Note: the PDK is modified. The flow below ran on IHP SG13G2 with a modified .lib file, in which the cells' delays, pin capacitances and power were randomly rescaled. The results are therefore not those of the original IHP SG13G2. The other PDK files (.lef, .gds, wire RC) are unchanged.

`src/rtl/usb_data_buffer.sv`:
```
// usb_data_buffer: shared 64-byte byte FIFO between usb_rx/usb_tx and the AHB-lite slave.
// Either producer may push, either consumer may pop, and flush/clear empties the FIFO
// without touching the stored bytes. The head byte is shown first-word-fall-through.
module usb_data_buffer #(
  parameter int unsigned DEPTH = 64,
  parameter int unsigned OCC_W = 7
) (
  input  logic             clk,
  input  logic             n_rst,
  input  logic             store_rx_packet_data,
  input  logic [7:0]       rx_packet_data,
  input  logic             flush,
  input  logic             store_tx_data,
  input  logic [7:0]       tx_data,
  input  logic             clear,
  input  logic             get_rx_data,
  input  logic             get_tx_packet_data,
  output logic [7:0]       rx_data,
  output logic [7:0]       tx_packet_data,
  output logic [OCC_W-1:0] buffer_occupancy
);

  localparam int unsigned AW = $clog2(DEPTH);
  localparam logic [OCC_W-1:0] FULL_CNT = OCC_W'(DEPTH);

  logic [7:0]       mem_q [DEPTH];
  logic [AW-1:0]    wptr_q, wptr_d;
  logic [AW-1:0]    rptr_q, rptr_d;
  logic [OCC_W-1:0] occ_q, occ_d;

  logic       push_req_c, pop_req_c, flush_req_c;
  logic       empty_c, full_c;
  logic       pop_ok_c, push_ok_c, wr_en_c;
  logic [7:0] wdata_c;
  logic [7:0] head_c;

  // Request decode: rx byte wins over tx byte; a pop on empty is dropped, and a push
  // on full is accepted only when a pop frees a slot in the same cycle.
  always_comb begin
    push_req_c  = store_rx_packet_data | store_tx_data;
    pop_req_c   = get_rx_data | get_tx_packet_data;
    flush_req_c = flush | clear;
    wdata_c     = store_rx_packet_data ? rx_packet_data : tx_data;
    empty_c     = (occ_q == '0);
    full_c      = (occ_q == FULL_CNT);
    pop_ok_c    = pop_req_c & ~empty_c;
    push_ok_c   = push_req_c & (~full_c | pop_ok_c);
    wr_en_c     = push_ok_c & ~flush_req_c;
  end

  // Next-state for pointers and occupancy; flush/clear overrides everything.
  always_comb begin
    wptr_d = wptr_q;
    rptr_d = rptr_q;
    occ_d  = occ_q;
    if (flush_req_c) begin
      wptr_d = '0;
      rptr_d = '0;
      occ_d  = '0;
    end else begin
      if (push_ok_c) wptr_d = wptr_q + AW'(1);
      if (pop_ok_c)  rptr_d = rptr_q + AW'(1);
      case ({push_ok_c, pop_ok_c})
        2'b10:   occ_d = occ_q + OCC_W'(1);
        2'b01:   occ_d = occ_q - OCC_W'(1);
        default: occ_d = occ_q;
      endcase
    end
  end

  // Pointer and occupancy registers.
  always_ff @(posedge clk or negedge n_rst) begin
    if (!n_rst) begin
      wptr_q <= '0;
      rptr_q <= '0;
      occ_q  <= '0;
    end else begin
      wptr_q <= wptr_d;
      rptr_q <= rptr_d;
      occ_q  <= occ_d;
    end
  end

  // Byte storage; cleared only by reset, never by flush/clear.
  always_ff @(posedge clk or negedge n_rst) begin
    if (!n_rst) begin
      for (int i = 0; i < int'(DEPTH); i++) mem_q[i] <= 8'h00;
    end else if (wr_en_c) begin
      mem_q[wptr_q] <= wdata_c;
    end
  end

  // Fall-through head byte, forced to zero while empty.
  always_comb begin
    head_c = empty_c ? 8'h00 : mem_q[rptr_q];
  end

  assign rx_data          = head_c;
  assign tx_packet_data   = head_c;
  assign buffer_occupancy = occ_q;

endmodule
```
`config.mk`:
```
export PLATFORM = ihp-sg13g2
export DESIGN_NAME = usb_data_buffer
export DESIGN_NICKNAME = d
export VERILOG_FILES = /design/src/rtl/usb_data_buffer.sv
export SDC_FILE = /design/constraint.sdc
export NUM_CORES = 1
export LEC_CHECK = 0
export BUFFER_PORTS_ARGS = -buffer_cell sg13g2_buf_4
export CORE_AREA = 24 24 420 423
export DETAILED_ROUTE_END_ITERATION = 8
export DIE_AREA = 0 0 444 447
export HOLD_SLACK_MARGIN = 0.15
export LIB_FILES = /design/modified/sg13g2_stdcell_typ_1p20V_25C.lib
export PLACE_DENSITY = 0.57
export SKIP_LAST_GASP = 1
export SLEW_MARGIN = 25
export SYNTH_ARGS = -nofsm -noshare
export SYNTH_HDL_FRONTEND = slang
export SYNTH_SLANG_ARGS = --single-unit
```
`constraint.sdc`:
```
create_clock -name clk -period 2.1 [get_ports clk]
set_clock_uncertainty 0.1 [all_clocks]
set_input_delay 0.21 -clock clk [delete_from_list [all_inputs] [get_ports clk]]
set_output_delay 0.21 -clock clk [all_outputs]
set_load 0.01 [all_outputs]
```
`ihp-sg13g2_excerpts/config.mk`:
```
# Excerpt of ihp-sg13g2/config.mk
# The design's config.mk overrides what is set with ?=.
export DONT_USE_CELLS += \
sg13g2_lgcp_1 \
sg13g2_sighold \
sg13g2_slgcp_1 \
sg13g2_dfrbp_2
export MIN_ROUTING_LAYER    ?= Metal2
export MAX_ROUTING_LAYER    ?= Metal5
```
`ihp-sg13g2_excerpts/tech.lef`:
```
# Excerpt of ihp-sg13g2/lef/sg13g2_tech.lef
LAYER Metal2
  TYPE ROUTING ;
  DIRECTION VERTICAL ;
  PITCH 0.48 ;
  WIDTH 0.20 ;
END Metal2
LAYER Metal3
  TYPE ROUTING ;
  DIRECTION HORIZONTAL ;
  PITCH 0.42 ;
  WIDTH 0.20 ;
END Metal3
LAYER Metal4
  TYPE ROUTING ;
  DIRECTION VERTICAL ;
  PITCH 0.48 ;
  WIDTH 0.20 ;
END Metal4
LAYER Metal5
  TYPE ROUTING ;
  DIRECTION HORIZONTAL ;
  PITCH 0.42 ;
  WIDTH 0.20 ;
END Metal5
# Excerpt of ihp-sg13g2/lef/sg13g2_stdcell.lef
SITE CoreSite
  CLASS CORE ;
  SIZE 0.48 BY 3.78 ;
END CoreSite
```
`ihp-sg13g2_excerpts/setRC.tcl`:
```
# Excerpt of ihp-sg13g2/setRC.tcl
# kohm/um and pF/um, for estimates until the routed wires are extracted.
set_layer_rc -layer Metal2 -resistance 2.53519E-03 -capacitance 1.69121E-04
set_layer_rc -layer Metal3 -resistance 1.54329E-03 -capacitance 1.82832E-04
set_layer_rc -layer Metal4 -resistance 6.31424E-04 -capacitance 1.66454E-04
set_layer_rc -layer Metal5 -resistance 6.84051E-04 -capacitance 8.57431E-05
set_wire_rc -signal -resistance 2.07259E-03 -capacitance 1.73072E-04
set_wire_rc -clock -resistance 2.48603E-03 -capacitance 1.44812E-04
```
`ihp-sg13g2_excerpts/modified/cells.lib`:
```
/* modified .lib: these are not the original PDK's values */
/* Excerpt of the modified library that the flow read. It holds, for a selection of cell families,
   the type with the most instances after synthesis. Some cells of the worst setup path after layout
   are included. Some of that path's arcs have their delay table, with only the index points near
   the path's slews and loads. Where several tables fit an arc's edges, the slowest sets its delay;
   tables that set no delay on this path are left out. The other tables are samples, cut to their
   first index points. Other cells, attributes and tables are omitted. */
/* /design/modified/sg13g2_stdcell_typ_1p20V_25C.lib (modified) */
library (sg13g2_stdcell_typ_1p20V_25C) {
  delay_model : table_lookup;
  capacitive_load_unit (1,pf);
  leakage_power_unit : "1pW";
  time_unit : "1ns";
  voltage_unit : "1V";
  nom_voltage : 1.2;
  power_lut_template (POWER_7x7ds1) {
    variable_1 : input_transition_time;
    variable_2 : total_output_net_capacitance;
  }
  lu_table_template (TIMING_DELAY_7x7ds1) {
    variable_1 : input_net_transition;
    variable_2 : total_output_net_capacitance;
  }
  power_lut_template (passive_POWER_7x1ds1) {
    variable_1 : input_transition_time;
  }
  cell (sg13g2_a21oi_1) {
    area : 9.072;
    cell_leakage_power : 105.319;
    pin (Y) {
      direction : "output";
      function : "!((A1*A2)+B1)";
    }
    pin (A1) {
      direction : "input";
      capacitance : 0.00313448;
    }
    pin (A2) {
      direction : "input";
      capacitance : 0.00317147;
    }
    pin (B1) {
      direction : "input";
      capacitance : 0.00299342;
    }
  }
  cell (sg13g2_a21oi_2) {
    area : 14.5152;
    pin (Y) {
      direction : "output";
      function : "!((A1*A2)+B1)";
      timing () {
        related_pin : "B1";
        timing_sense : negative_unate;
        timing_type : combinational;
        when : "(A1 * !A2)";
        cell_fall (TIMING_DELAY_7x7ds1) {
          index_1 ("0.0186, 0.0966");
          index_2 ("0.001, 0.0468");
          values ( \
            "0.0188382, 0.0694752", \
            "0.0370947, 0.112789" \
          );
        }
      }
    }
    pin (A1) {
      direction : "input";
      capacitance : 0.00604556;
    }
    pin (A2) {
      direction : "input";
      capacitance : 0.00632349;
    }
    pin (B1) {
      direction : "input";
      capacitance : 0.00586571;
    }
  }
  cell (sg13g2_and2_1) {
    area : 9.072;
    cell_leakage_power : 88.0704;
    pin (X) {
      direction : "output";
      function : "(A*B)";
      timing () {
        related_pin : "B";
        timing_sense : positive_unate;
        timing_type : combinational;
        cell_rise (TIMING_DELAY_7x7ds1) {
          index_1 ("0.0186, 0.0966");
          index_2 ("0.001, 0.0234");
          values ( \
            "0.0673212, 0.132722", \
            "0.0966929, 0.162843" \
          );
        }
      }
    }
    pin (A) {
      direction : "input";
      capacitance : 0.0019832;
    }
    pin (B) {
      direction : "input";
      capacitance : 0.00197817;
    }
  }
  cell (sg13g2_buf_2) {
    area : 9.072;
    cell_leakage_power : 186.991;
    pin (X) {
      direction : "output";
      function : "A";
    }
    pin (A) {
      direction : "input";
      capacitance : 0.0024883;
    }
  }
  cell (sg13g2_buf_8) {
    area : 23.5872;
    pin (X) {
      direction : "output";
      function : "A";
      timing () {
        related_pin : "A";
        timing_sense : positive_unate;
        timing_type : combinational;
        cell_rise (TIMING_DELAY_7x7ds1) {
          index_1 ("0.0186, 0.0966, 0.174, 0.3294, 0.6408");
          index_2 ("0.001, 0.1872, 0.312");
          values ( \
            "0.0882752, 0.203363, 0.272673", \
            "0.148012, 0.264958, 0.334033", \
            "0.186876, 0.306924, 0.37585", \
            "0.243074, 0.370173, 0.438542", \
            "0.320557, 0.462755, 0.530013" \
          );
        }
      }
    }
    pin (A) {
      direction : "input";
      capacitance : 0.00813749;
    }
  }
  cell (sg13g2_dfrbpq_1) {
    area : 48.9888;
    cell_leakage_power : 541.147;
    pin (Q) {
      direction : "output";
      function : "IQ";
      timing () {
        related_pin : "CLK";
        timing_sense : non_unate;
        timing_type : rising_edge;
        cell_rise (TIMING_DELAY_7x7ds1) {
          index_1 ("0.0186, 0.0966");
          index_2 ("0.001, 0.0234");
          values ( \
            "0.24541, 0.347843", \
            "0.304396, 0.407732" \
          );
        }
      }
    }
    pin (CLK) {
      direction : "input";
      capacitance : 0.00240962;
      internal_power () {
        rise_power (passive_POWER_7x1ds1) {
          index_1 ("0.0186, 0.0966");
          values ( \
            "0.015576, 0.0150313" \
          );
        }
      }
    }
    pin (D) {
      direction : "input";
      capacitance : 0.00123507;
    }
    pin (RESET_B) {
      direction : "input";
      capacitance : 0.00442539;
    }
    ff (IQ,IQN) {
      clear : "RESET_B'";
      clocked_on : "CLK";
      next_state : "D";
    }
  }
  cell (sg13g2_inv_1) {
    area : 5.4432;
    cell_leakage_power : 37.1719;
    pin (Y) {
      direction : "output";
      function : "!(A)";
      timing () {
        related_pin : "A";
        timing_sense : negative_unate;
        timing_type : combinational;
        cell_rise (TIMING_DELAY_7x7ds1) {
          index_1 ("0.0186, 0.0966, 0.174");
          index_2 ("0.001, 0.0234");
          values ( \
            "0.0283793, 0.117158", \
            "0.0549701, 0.175783", \
            "0.0682538, 0.222221" \
          );
        }
      }
    }
    pin (A) {
      direction : "input";
      capacitance : 0.00278143;
    }
  }
  cell (sg13g2_mux2_1) {
    area : 18.144;
    cell_leakage_power : 238.949;
    pin (X) {
      direction : "output";
      function : "(!S*A0)+(S*A1)";
      internal_power () {
        related_pin : "S";
        rise_power (POWER_7x7ds1) {
          index_1 ("0.0186, 0.0966, 0.174");
          index_2 ("0.001, 0.0234, 0.039");
          values ( \
            "0.00907677, 0.00945737, 0.00948487", \
            "0.00898543, 0.00934673, 0.00940513", \
            "0.00895423, 0.00924473, 0.00930633" \
          );
        }
      }
    }
    pin (A0) {
      direction : "input";
      capacitance : 0.00289177;
    }
    pin (A1) {
      direction : "input";
      capacitance : 0.00299999;
    }
    pin (S) {
      direction : "input";
      capacitance : 0.00525232;
    }
  }
  cell (sg13g2_mux4_1) {
    area : 38.1024;
    pin (X) {
      direction : "output";
      function : "(A0*(!S0*!S1))+(A1*(S0*!S1))+(A2*(!S0*S1))+(A3*(S0*S1))";
      timing () {
        related_pin : "A3";
        timing_sense : positive_unate;
        timing_type : combinational;
        cell_rise (TIMING_DELAY_7x7ds1) {
          index_1 ("0.0966, 0.174, 0.3294");
          index_2 ("0.001, 0.0234");
          values ( \
            "0.147903, 0.216395", \
            "0.172247, 0.241499", \
            "0.210987, 0.282607" \
          );
        }
      }
    }
    pin (A0) {
      direction : "input";
      capacitance : 0.0028937;
    }
    pin (A1) {
      direction : "input";
      capacitance : 0.00287013;
    }
    pin (A2) {
      direction : "input";
      capacitance : 0.00289229;
    }
    pin (A3) {
      direction : "input";
      capacitance : 0.00295652;
    }
    pin (S0) {
      direction : "input";
      capacitance : 0.00857873;
    }
    pin (S1) {
      direction : "input";
      capacitance : 0.00521877;
    }
  }
  cell (sg13g2_nand2_1) {
    area : 7.2576;
    cell_leakage_power : 95.0574;
    pin (Y) {
      direction : "output";
      function : "!(A*B)";
      timing () {
        related_pin : "A";
        timing_sense : negative_unate;
        timing_type : combinational;
        cell_rise (TIMING_DELAY_7x7ds1) {
          index_1 ("0.0186, 0.0966");
          index_2 ("0.001, 0.0234");
          values ( \
            "0.0204462, 0.0781743", \
            "0.039335, 0.116562" \
          );
        }
      }
    }
    pin (A) {
      direction : "input";
      capacitance : 0.00291479;
    }
    pin (B) {
      direction : "input";
      capacitance : 0.0030079;
    }
  }
  cell (sg13g2_nor2_1) {
    area : 7.2576;
    cell_leakage_power : 80.4358;
    pin (Y) {
      direction : "output";
      function : "!(A+B)";
      timing () {
        related_pin : "A";
        timing_sense : negative_unate;
        timing_type : combinational;
        cell_rise (TIMING_DELAY_7x7ds1) {
          index_1 ("0.0186, 0.0966, 0.174");
          index_2 ("0.001, 0.0234");
          values ( \
            "0.0390115, 0.160813", \
            "0.0610179, 0.189757", \
            "0.0729752, 0.215012" \
          );
        }
      }
    }
    pin (A) {
      direction : "input";
      capacitance : 0.00334475;
    }
    pin (B) {
      direction : "input";
      capacitance : 0.00321097;
    }
  }
  cell (sg13g2_o21ai_1) {
    area : 9.072;
    cell_leakage_power : 81.0496;
    pin (Y) {
      direction : "output";
      function : "!((A1+A2)*B1)";
      timing () {
        related_pin : "A2";
        timing_sense : negative_unate;
        timing_type : combinational;
        cell_rise (TIMING_DELAY_7x7ds1) {
          index_1 ("0.0186, 0.0966, 0.174");
          index_2 ("0.0234, 0.039");
          values ( \
            "0.253146, 0.378771", \
            "0.294831, 0.420868", \
            "0.33555, 0.4621" \
          );
        }
      }
      internal_power () {
        related_pin : "B1";
        rise_power (POWER_7x7ds1) {
          index_1 ("0.0186, 0.0966");
          index_2 ("0.001, 0.0234, 0.039");
          values ( \
            "0.0019678, 0.00256453, 0.00255567", \
            "0.00178959, 0.00229028, 0.00233556" \
          );
        }
      }
    }
    pin (A1) {
      direction : "input";
      capacitance : 0.00354013;
    }
    pin (A2) {
      direction : "input";
      capacitance : 0.00350763;
    }
    pin (B1) {
      direction : "input";
      capacitance : 0.00337011;
    }
  }
  cell (sg13g2_or3_1) {
    area : 12.7008;
    cell_leakage_power : 91.4423;
    pin (X) {
      direction : "output";
      function : "(A+B+C)";
      timing () {
        related_pin : "A";
        timing_sense : positive_unate;
        timing_type : combinational;
        cell_rise (TIMING_DELAY_7x7ds1) {
          index_1 ("0.0186, 0.0966, 0.174");
          index_2 ("0.001, 0.0234, 0.039");
          values ( \
            "0.0600375, 0.122943, 0.163594", \
            "0.0980611, 0.161334, 0.201947", \
            "0.123912, 0.1882, 0.228778" \
          );
        }
      }
    }
    pin (A) {
      direction : "input";
      capacitance : 0.00230886;
    }
    pin (B) {
      direction : "input";
      capacitance : 0.00224959;
    }
    pin (C) {
      direction : "input";
      capacitance : 0.00213874;
    }
  }
  cell (sg13g2_xnor2_1) {
    area : 14.5152;
    cell_leakage_power : 167.5;
    pin (Y) {
      direction : "output";
      function : "!(A^B)";
      timing () {
        related_pin : "A";
        timing_sense : non_unate;
        timing_type : combinational;
        cell_rise (TIMING_DELAY_7x7ds1) {
          index_1 ("0.0186, 0.0966, 0.174");
          index_2 ("0.001, 0.0234, 0.039");
          values ( \
            "0.0712589, 0.244204, 0.362015", \
            "0.107339, 0.286344, 0.404631", \
            "0.129752, 0.322741, 0.44205" \
          );
        }
      }
    }
    pin (A) {
      direction : "input";
      capacitance : 0.00500339;
    }
    pin (B) {
      direction : "input";
      capacitance : 0.0045286;
    }
  }
}
```
(results with the modified .lib)
### Word-level counts from Yosys, hierarchy flattened

Cells that the tools add are included.

| operators by class | value |
|---|---|
| eq/ne operators | 3 |
| add/sub/neg operators | 4 |
| bitwise operators | 12 |
| multiplexer cells | 14 |
| magnitude comparators | 3 |
| reductions and logical operators | 5 |

Operators with widths:

| cell | count |
|---|---|
| 512-bit bitwise mux | 1 |
| 8-bit binary-select mux with 6-bit select | 1 |
| 8-bit demux with 6-bit select | 1 |
| 8-bit 2-to-1 mux | 5 |
| 6-bit 2-to-1 mux | 4 |
| 7-bit greater-or-equal comparator, second input constant | 2 |
| 6-bit NOT with 7-bit output | 2 |
| 7-bit one-hot mux with 2 select lines | 1 |
| 6-bit by 1-bit adder with 6-bit output, second input constant | 2 |
| 7-bit by 1-bit adder with 7-bit output, second input constant | 1 |
| 7-bit == test, second input constant | 1 |
| 7-bit zero test | 1 |
| 7-bit by 1-bit < comparator with 1-bit output, second input constant | 1 |
| 7-bit 2-to-1 mux | 1 |
| 7-bit by 1-bit subtractor with 7-bit output, second input constant | 1 |
| 1-bit bitwise OR | 4 |
| 2-bit nonzero test | 2 |
| 1-bit AND | 3 |
| 1-bit NOT | 3 |
| 3-bit nonzero test | 1 |
| 2-bit by 1-bit == test with 1-bit output, second input constant | 1 |
| 2-bit == test, second input constant | 1 |
| 1-bit logical AND | 1 |

| storage, ports and cells | value |
|---|---|
| flip-flop bits (word level) | 531 |

### Logic depth before layout (Yosys ltp)

| depth | value |
|---|---|
| depth in word-level cells | 8 |
| gate-level depth with buffers | 11 |
| mapped depth without buffers | 6 |

### Worst setup path after synthesis

OpenSTA, ideal clock, no wires.

| timing path | value |
|---|---|
| path kind | reg-to-output |
| start | register rptr_q[0] |
| end | output port tx_packet_data[6] |
| data arrival time | 1745 ps |
| path slack | 45 ps |
| cell stages (with the launch flop) | 9 |
| cells stage by stage | dfrbpq_1 > buf_8 > buf_4 > buf_2 > mux4_1 > mux4_1 > a22oi_1 > nand3_1 > buf_1 |

| on the way | value |
|---|---|
| longest elaborated chain between the ends | 5 |

Ends and longest elaborated chain:

| item | RTL line | RTL |
|---|---|---|
| start, declared | 28 | `logic [AW-1:0] rptr_q, rptr_d;` |
| start signal, assigned | 79 | `rptr_q <= rptr_d;` |
| 6-bit NOT with 7-bit output (implied by the code) | 95 | `head_c = empty_c ? 8'h00 : mem_q[rptr_q];` |
| 8-bit binary-select mux with 6-bit select | 95 |  |
| 8-bit 2-to-1 mux (implied by the code) (2 in series) | 95 |  |
| 8-bit 2-to-1 mux | 95 |  |
| end, declared | 19 | `output logic [7:0] tx_packet_data,` |

Every way passes these cells. The select of a mux whose other input is x is not followed.

### Worst setup path in the final report

| timing path | value |
|---|---|
| start | register rptr_q[2] |
| end | output port rx_data[5] |

| on the way | value |
|---|---|
| longest elaborated chain between the ends | 5 |

Ends and longest elaborated chain:

| item | RTL line | RTL |
|---|---|---|
| 6-bit NOT with 7-bit output (implied by the code) | 95 |  |
| 8-bit binary-select mux with 6-bit select | 95 |  |
| 8-bit 2-to-1 mux (implied by the code) (2 in series) | 95 |  |
| 8-bit 2-to-1 mux | 95 |  |
| end, declared | 18 | `output logic [7:0] rx_data,` |

Every way passes these cells. The select of a mux whose other input is x is not followed.

### The excerpt's cells in the synthesized netlist

Instances and area:

| cell type | count | area (sq um) |
|---|---|---|
| dfrbpq_1 | 531 | 26013.1 |
| mux2_1 | 392 | 7112.4 |
| nand2_1 | 174 | 1262.8 |
| o21ai_1 | 165 | 1496.9 |
| mux4_1 | 128 | 4877.1 |
| buf_2 | 60 | 544.3 |
| buf_8 | 55 | 1297.3 |
| nor2_1 | 46 | 333.8 |
| a21oi_1 | 29 | 263.1 |
| inv_1 | 19 | 103.4 |
| xnor2_1 | 11 | 159.7 |
| and2_1 | 10 | 90.7 |
| or3_1 | 5 | 63.5 |
| a21oi_2 | 1 | 14.5 |
| types not in the excerpt (25) | 336 | 4682.2 |
| total | 1962 | 48314.9 |

### Slew, load and delay along the final worst setup path

Extracted parasitics: loads include the wires, and delays are computed at the effective capacitance, not at the whole load.

| start of the path | value |
|---|---|
| path kind | reg-to-output |
| launch clock arrival | 0.5662 ns |

Arcs:

| cell type | pins | edges | input wire delay (ns) | input slew (ns) | output load (pF) | cell delay (ns) |
|---|---|---|---|---|---|---|
| dfrbpq_1 | CLK -> Q | rise -> rise | 0.0000 | 0.0387 | 0.0130 | 0.3156 |
| buf_8 | A -> X | rise -> rise | 0.0001 | 0.0966 | 0.0836 | 0.1979 |
| buf_4 | A -> X | rise -> rise | 0.0012 | 0.0876 | 0.0734 | 0.2637 |
| mux4_1 | S0 -> X | rise -> rise | 0.0016 | 0.1399 | 0.0285 | 0.2301 |
| mux4_1 | A3 -> X | rise -> rise | 0.0011 | 0.1105 | 0.0061 | 0.1678 |
| and2_1 | B -> X | rise -> rise | 0.0000 | 0.0417 | 0.0073 | 0.0945 |
| a21oi_2 | B1 -> Y | rise -> fall | 0.0000 | 0.0447 | 0.0088 | 0.0350 |
| o21ai_1 | A2 -> Y | fall -> rise | 0.0002 | 0.0766 | 0.0363 | 0.3876 |
| buf_8 | A -> X | rise -> rise | 0.0018 | 0.4433 | 0.0176 | 0.2832 |
| buf_8 | A -> X | rise -> rise | 0.0002 | 0.0652 | 0.0142 | 0.1322 |

| end of the path | value |
|---|---|
| data arrival time | 2.6801 ns |
| data required time | 1.7900 ns |
| path slack | -0.8901 ns |

(results with the modified .lib)
==> results.md <==
- Non-filler cells in the finished layout: between 2,000 and 2,500
- Most common cell after layout, fill and taps aside: dfrbpq_1
- # H-tree levels: 4
- Sw frac: 12.5%
- Die H: between 400 and 500 µm
- Seq pwr share: 64.5%
- Via Count: approximately 17,000
- Core Box Area: 156,000 µm²
- CP max FO: 8
- Reg2reg end: mem_q[166]
- ANT cells: 0
- Peak Freq: 334 MHz
- Post-Synthesis Net Count: approximately 2,000
- Number of global-route vias before repair: 18,000
- Vias/cell: 7.08
- CP arrival: approximately 2.7 ns
- Post-route ant nets: 0
- Pwr per Cell Area: between 500 and 600 nW/µm²
- Cts bufs inserted: 84
- Hold Crit Class: in -> reg
- Logic gate share of total power: 4.7%
- Sequential area share after synthesis: a little over half
- Max clock buf depth: 3
- Avg WL per Cell: 42.9 µm
- Netlist cell types: 39
- Fin crit share: 142%
- Post-detail-place hpwl: ~77,000 µm
- Slew headroom: 82.3%
- Mapped Area: a little under 50,000 µm²
- Reg2Reg Depth: 5
- IO Pins: 47
- CTS tree: done
- Util after Layout: 36.1%
- Placed insts: 2,202
- Min Hold Slack: approximately 0.17 ns
- Crit. End Element: output pin
- Worst EP required: between 1.5 and 2 ns
- Post-synthesis sequential element count: around 530
- Fraction of layout cells with a size suffix above 1: a little under a fifth
- Pin count of the biggest net entering global routing: 17
- Startpoint of the worst register-to-register path: wptr_q[0]
- Max-fanout violation count: 1
- Setup CP Type: reg -> out
- Status: finished with violations
- Failing checks: fanout limit, setup timing
- NetSw: between 0.003 and 0.004 W
- Residual DRC: 0
- Clock Power Share: 30.8%
- Placement-stage cell area: between 50,000 and 60,000 µm²
- Initial core utilization: between 30% and 40%
- CP Launch Type: flip-flop
- Final setup margin: -0.890 ns
- Clk root buf: buf_16
- Cell area after layout: 56,300 µm²
- RSZ-0062 raised after global routing: true
- Worst Hold End: buffer_occupancy[6]
- P_leak: approximately 5800 nW
- N_taps: 0
- Hold path startpoint: store_rx_packet_data
- Initial antenna violation count: 0
- Slew @ Worst Pin: between 0.4 and 0.5 ns
- Metal4 wire len: 1690 µm
- Setup violators final: 16
- Final Critical Period: roughly 3 ns
- Global Route Usage Sum: roughly 6.5%
- DRT iter0 DRCs: roughly 780
- PortBufs: 46
- Fillers: about 9,300
- Fin. Hold Viols: 0
- Metal3 WL: ~48,000 µm
- CP startpoint: rptr_q[2]
- Mapped Avg Cell Area: ~25 µm²
- Final #Nets: 2,358
- Internal power: around 0.026 W
- Overall power: roughly 0.030 W
- Post-Route WL: 101,000 µm
- Yosys warnings: 1
- Worst skew pair latency: 0.58 ns
- WL Metal2: approximately 51,000 µm
- Most frequent cells in the layout: 529 x dfrbpq_1, 391 x mux2_1, 235 x buf_1
- # rows: 104
- IR Drop Worst-Case VDD: approximately 7.5 mV
- Die area: 198,000 µm²
- Clock Sinks: ~530
- R2R setup slack: around 0.040 ns
- Hold Path Stages: 5
- Gpl congestion: around 0.50
- Slew Viols, Final: 0
- First-pass GRT wire length: approximately 150,000 µm
- Die width: roughly 440 µm
- Max-cap viol count: 0
- Post-Syn Instances: between 1,500 and 2,000
- Final global-route overflow total: 0
- Area Overhead vs Synth: 16.4%
- TritonRoute pass-1 iters: 4
- Worst-path clk slew: ~0.04 ns
repair_timing:
| item | CTS | global route |
|---|---|---|
| setup endpoints to repair | 94 | 177 |
| endpoints found under the hold margin | 34 | 5 |
| hold buffers | 20 | 4 |
| setup buffers | 11 | 16 |
| gates resized for setup | 39 | 42 |
| pin swaps | 13 | 17 |
area by class of cell:
class                   count  area (µm²)  share of cell area [%]
flip-flops and latches    531       26000                    46.2
inverters                  20         116                   0.206
repair buffers            530        7680                    13.7
multi-input cells        1167       18000                    32.1
clock inverters             1        10.9                  0.0193
clock buffers              97        4400                    7.82
through the flow:
step	setup slack, ns	setup TNS (ns)
after global placement	-0.466	-5.05
final	-0.890	-11.72
after floorplan	0.0449	0
after CTS	-0.915	-15.36
after global routing	-0.975	-14.16
after detailed placement	-0.475	-6.78
metal layers:
| layer | up-vias | GRT usage, % | part of all wire, % |
|---|---|---|---|
| Metal1 | 8311 | - | - |
| Metal2 | 8048 | 15.1 | 51 |
| Metal3 | 240 | 11.2 | 47 |
| Metal4 | 4 | 0.0542 | 1.7 |
| Metal5 | - | 0 | 0.077 |
how the worst max path moves through the flow:
stage,endpoint,slack [ns],cells after the start
2_1_floorplan,tx_packet_data[6],0.04,8
3_3_place_gp,rx_data[2],-0.47,10
3_5_place_dp,tx_packet_data[2],-0.47,10
4_1_cts,tx_packet_data[5],-0.91,9
5_1_grt,tx_packet_data[5],-0.97,9
6_report,rx_data[5],-0.89,9
state kept, by name, indices dropped and copies added, names as in the netlist:
name,count
mem_q,512
buffer_occupancy,7
rptr_q,6
wptr_q,6
cell families after synthesis:
| group | Yosys count | synth area share, % |
|---|---|---|
| multiplexers | 520 | 24.8 |
| AND/OR/NAND/NOR | 387 | 6.96 |
| flip-flops | 531 | 53.8 |
| buffers and inverters | 264 | 8.95 |
| XOR/XNOR | 17 | 0.511 |
| AO/OA/AOI/OAI | 243 | 4.92 |
power by group through the flow:
| stage | sequential [W] | clock (W) | combinational [W] |
|---|---|---|---|
| after global placement | 0.0197 | 0 | 0.00130 |
| after CTS | 0.0195 | 0.00934 | 0.00139 |
| final | 0.0195 | 0.00930 | 0.00141 |
| after detailed placement | 0.0197 | 0 | 0.00132 |
| after global routing | 0.0195 | 0.00973 | 0.00151 |
| after floorplan | 0.0197 | 0 | 0.000696 |
Yosys cell counts, drive strengths merged:
cell type	n	area, µm²
mux2	392	7110
xor2	6	87.1
mux4	128	4880
nor2	51	388
and3	1	12.7
nand2	211	1670
o21ai	165	1500
buf	244	4210
a21oi	30	278
nor3	12	123
nand4	4	43.5
and4	3	43.5
a221oi	16	232
and2	10	90.7
nor4	10	185
a21o	12	152
nor2b	16	145
a22oi	20	217
or2	3	29.0
or4	2	30.8
nand3	23	209
inv	20	111
or3	5	63.5
dfrbpq	531	26000
nand2b	34	308
nand3b	2	25.4
xnor2	11	160
critical path, cell delays in order (launching register included):
cell and delay (ns):
dfrbpq_1 0.32, buf_8 0.20, buf_4 0.26, mux4_1 0.23, mux4_1 0.17, and2_1 0.09
a21oi_2 0.03, o21ai_1 0.39, buf_8 0.28, buf_8 0.13
Note: power is estimated with default switching activity, not from simulation.
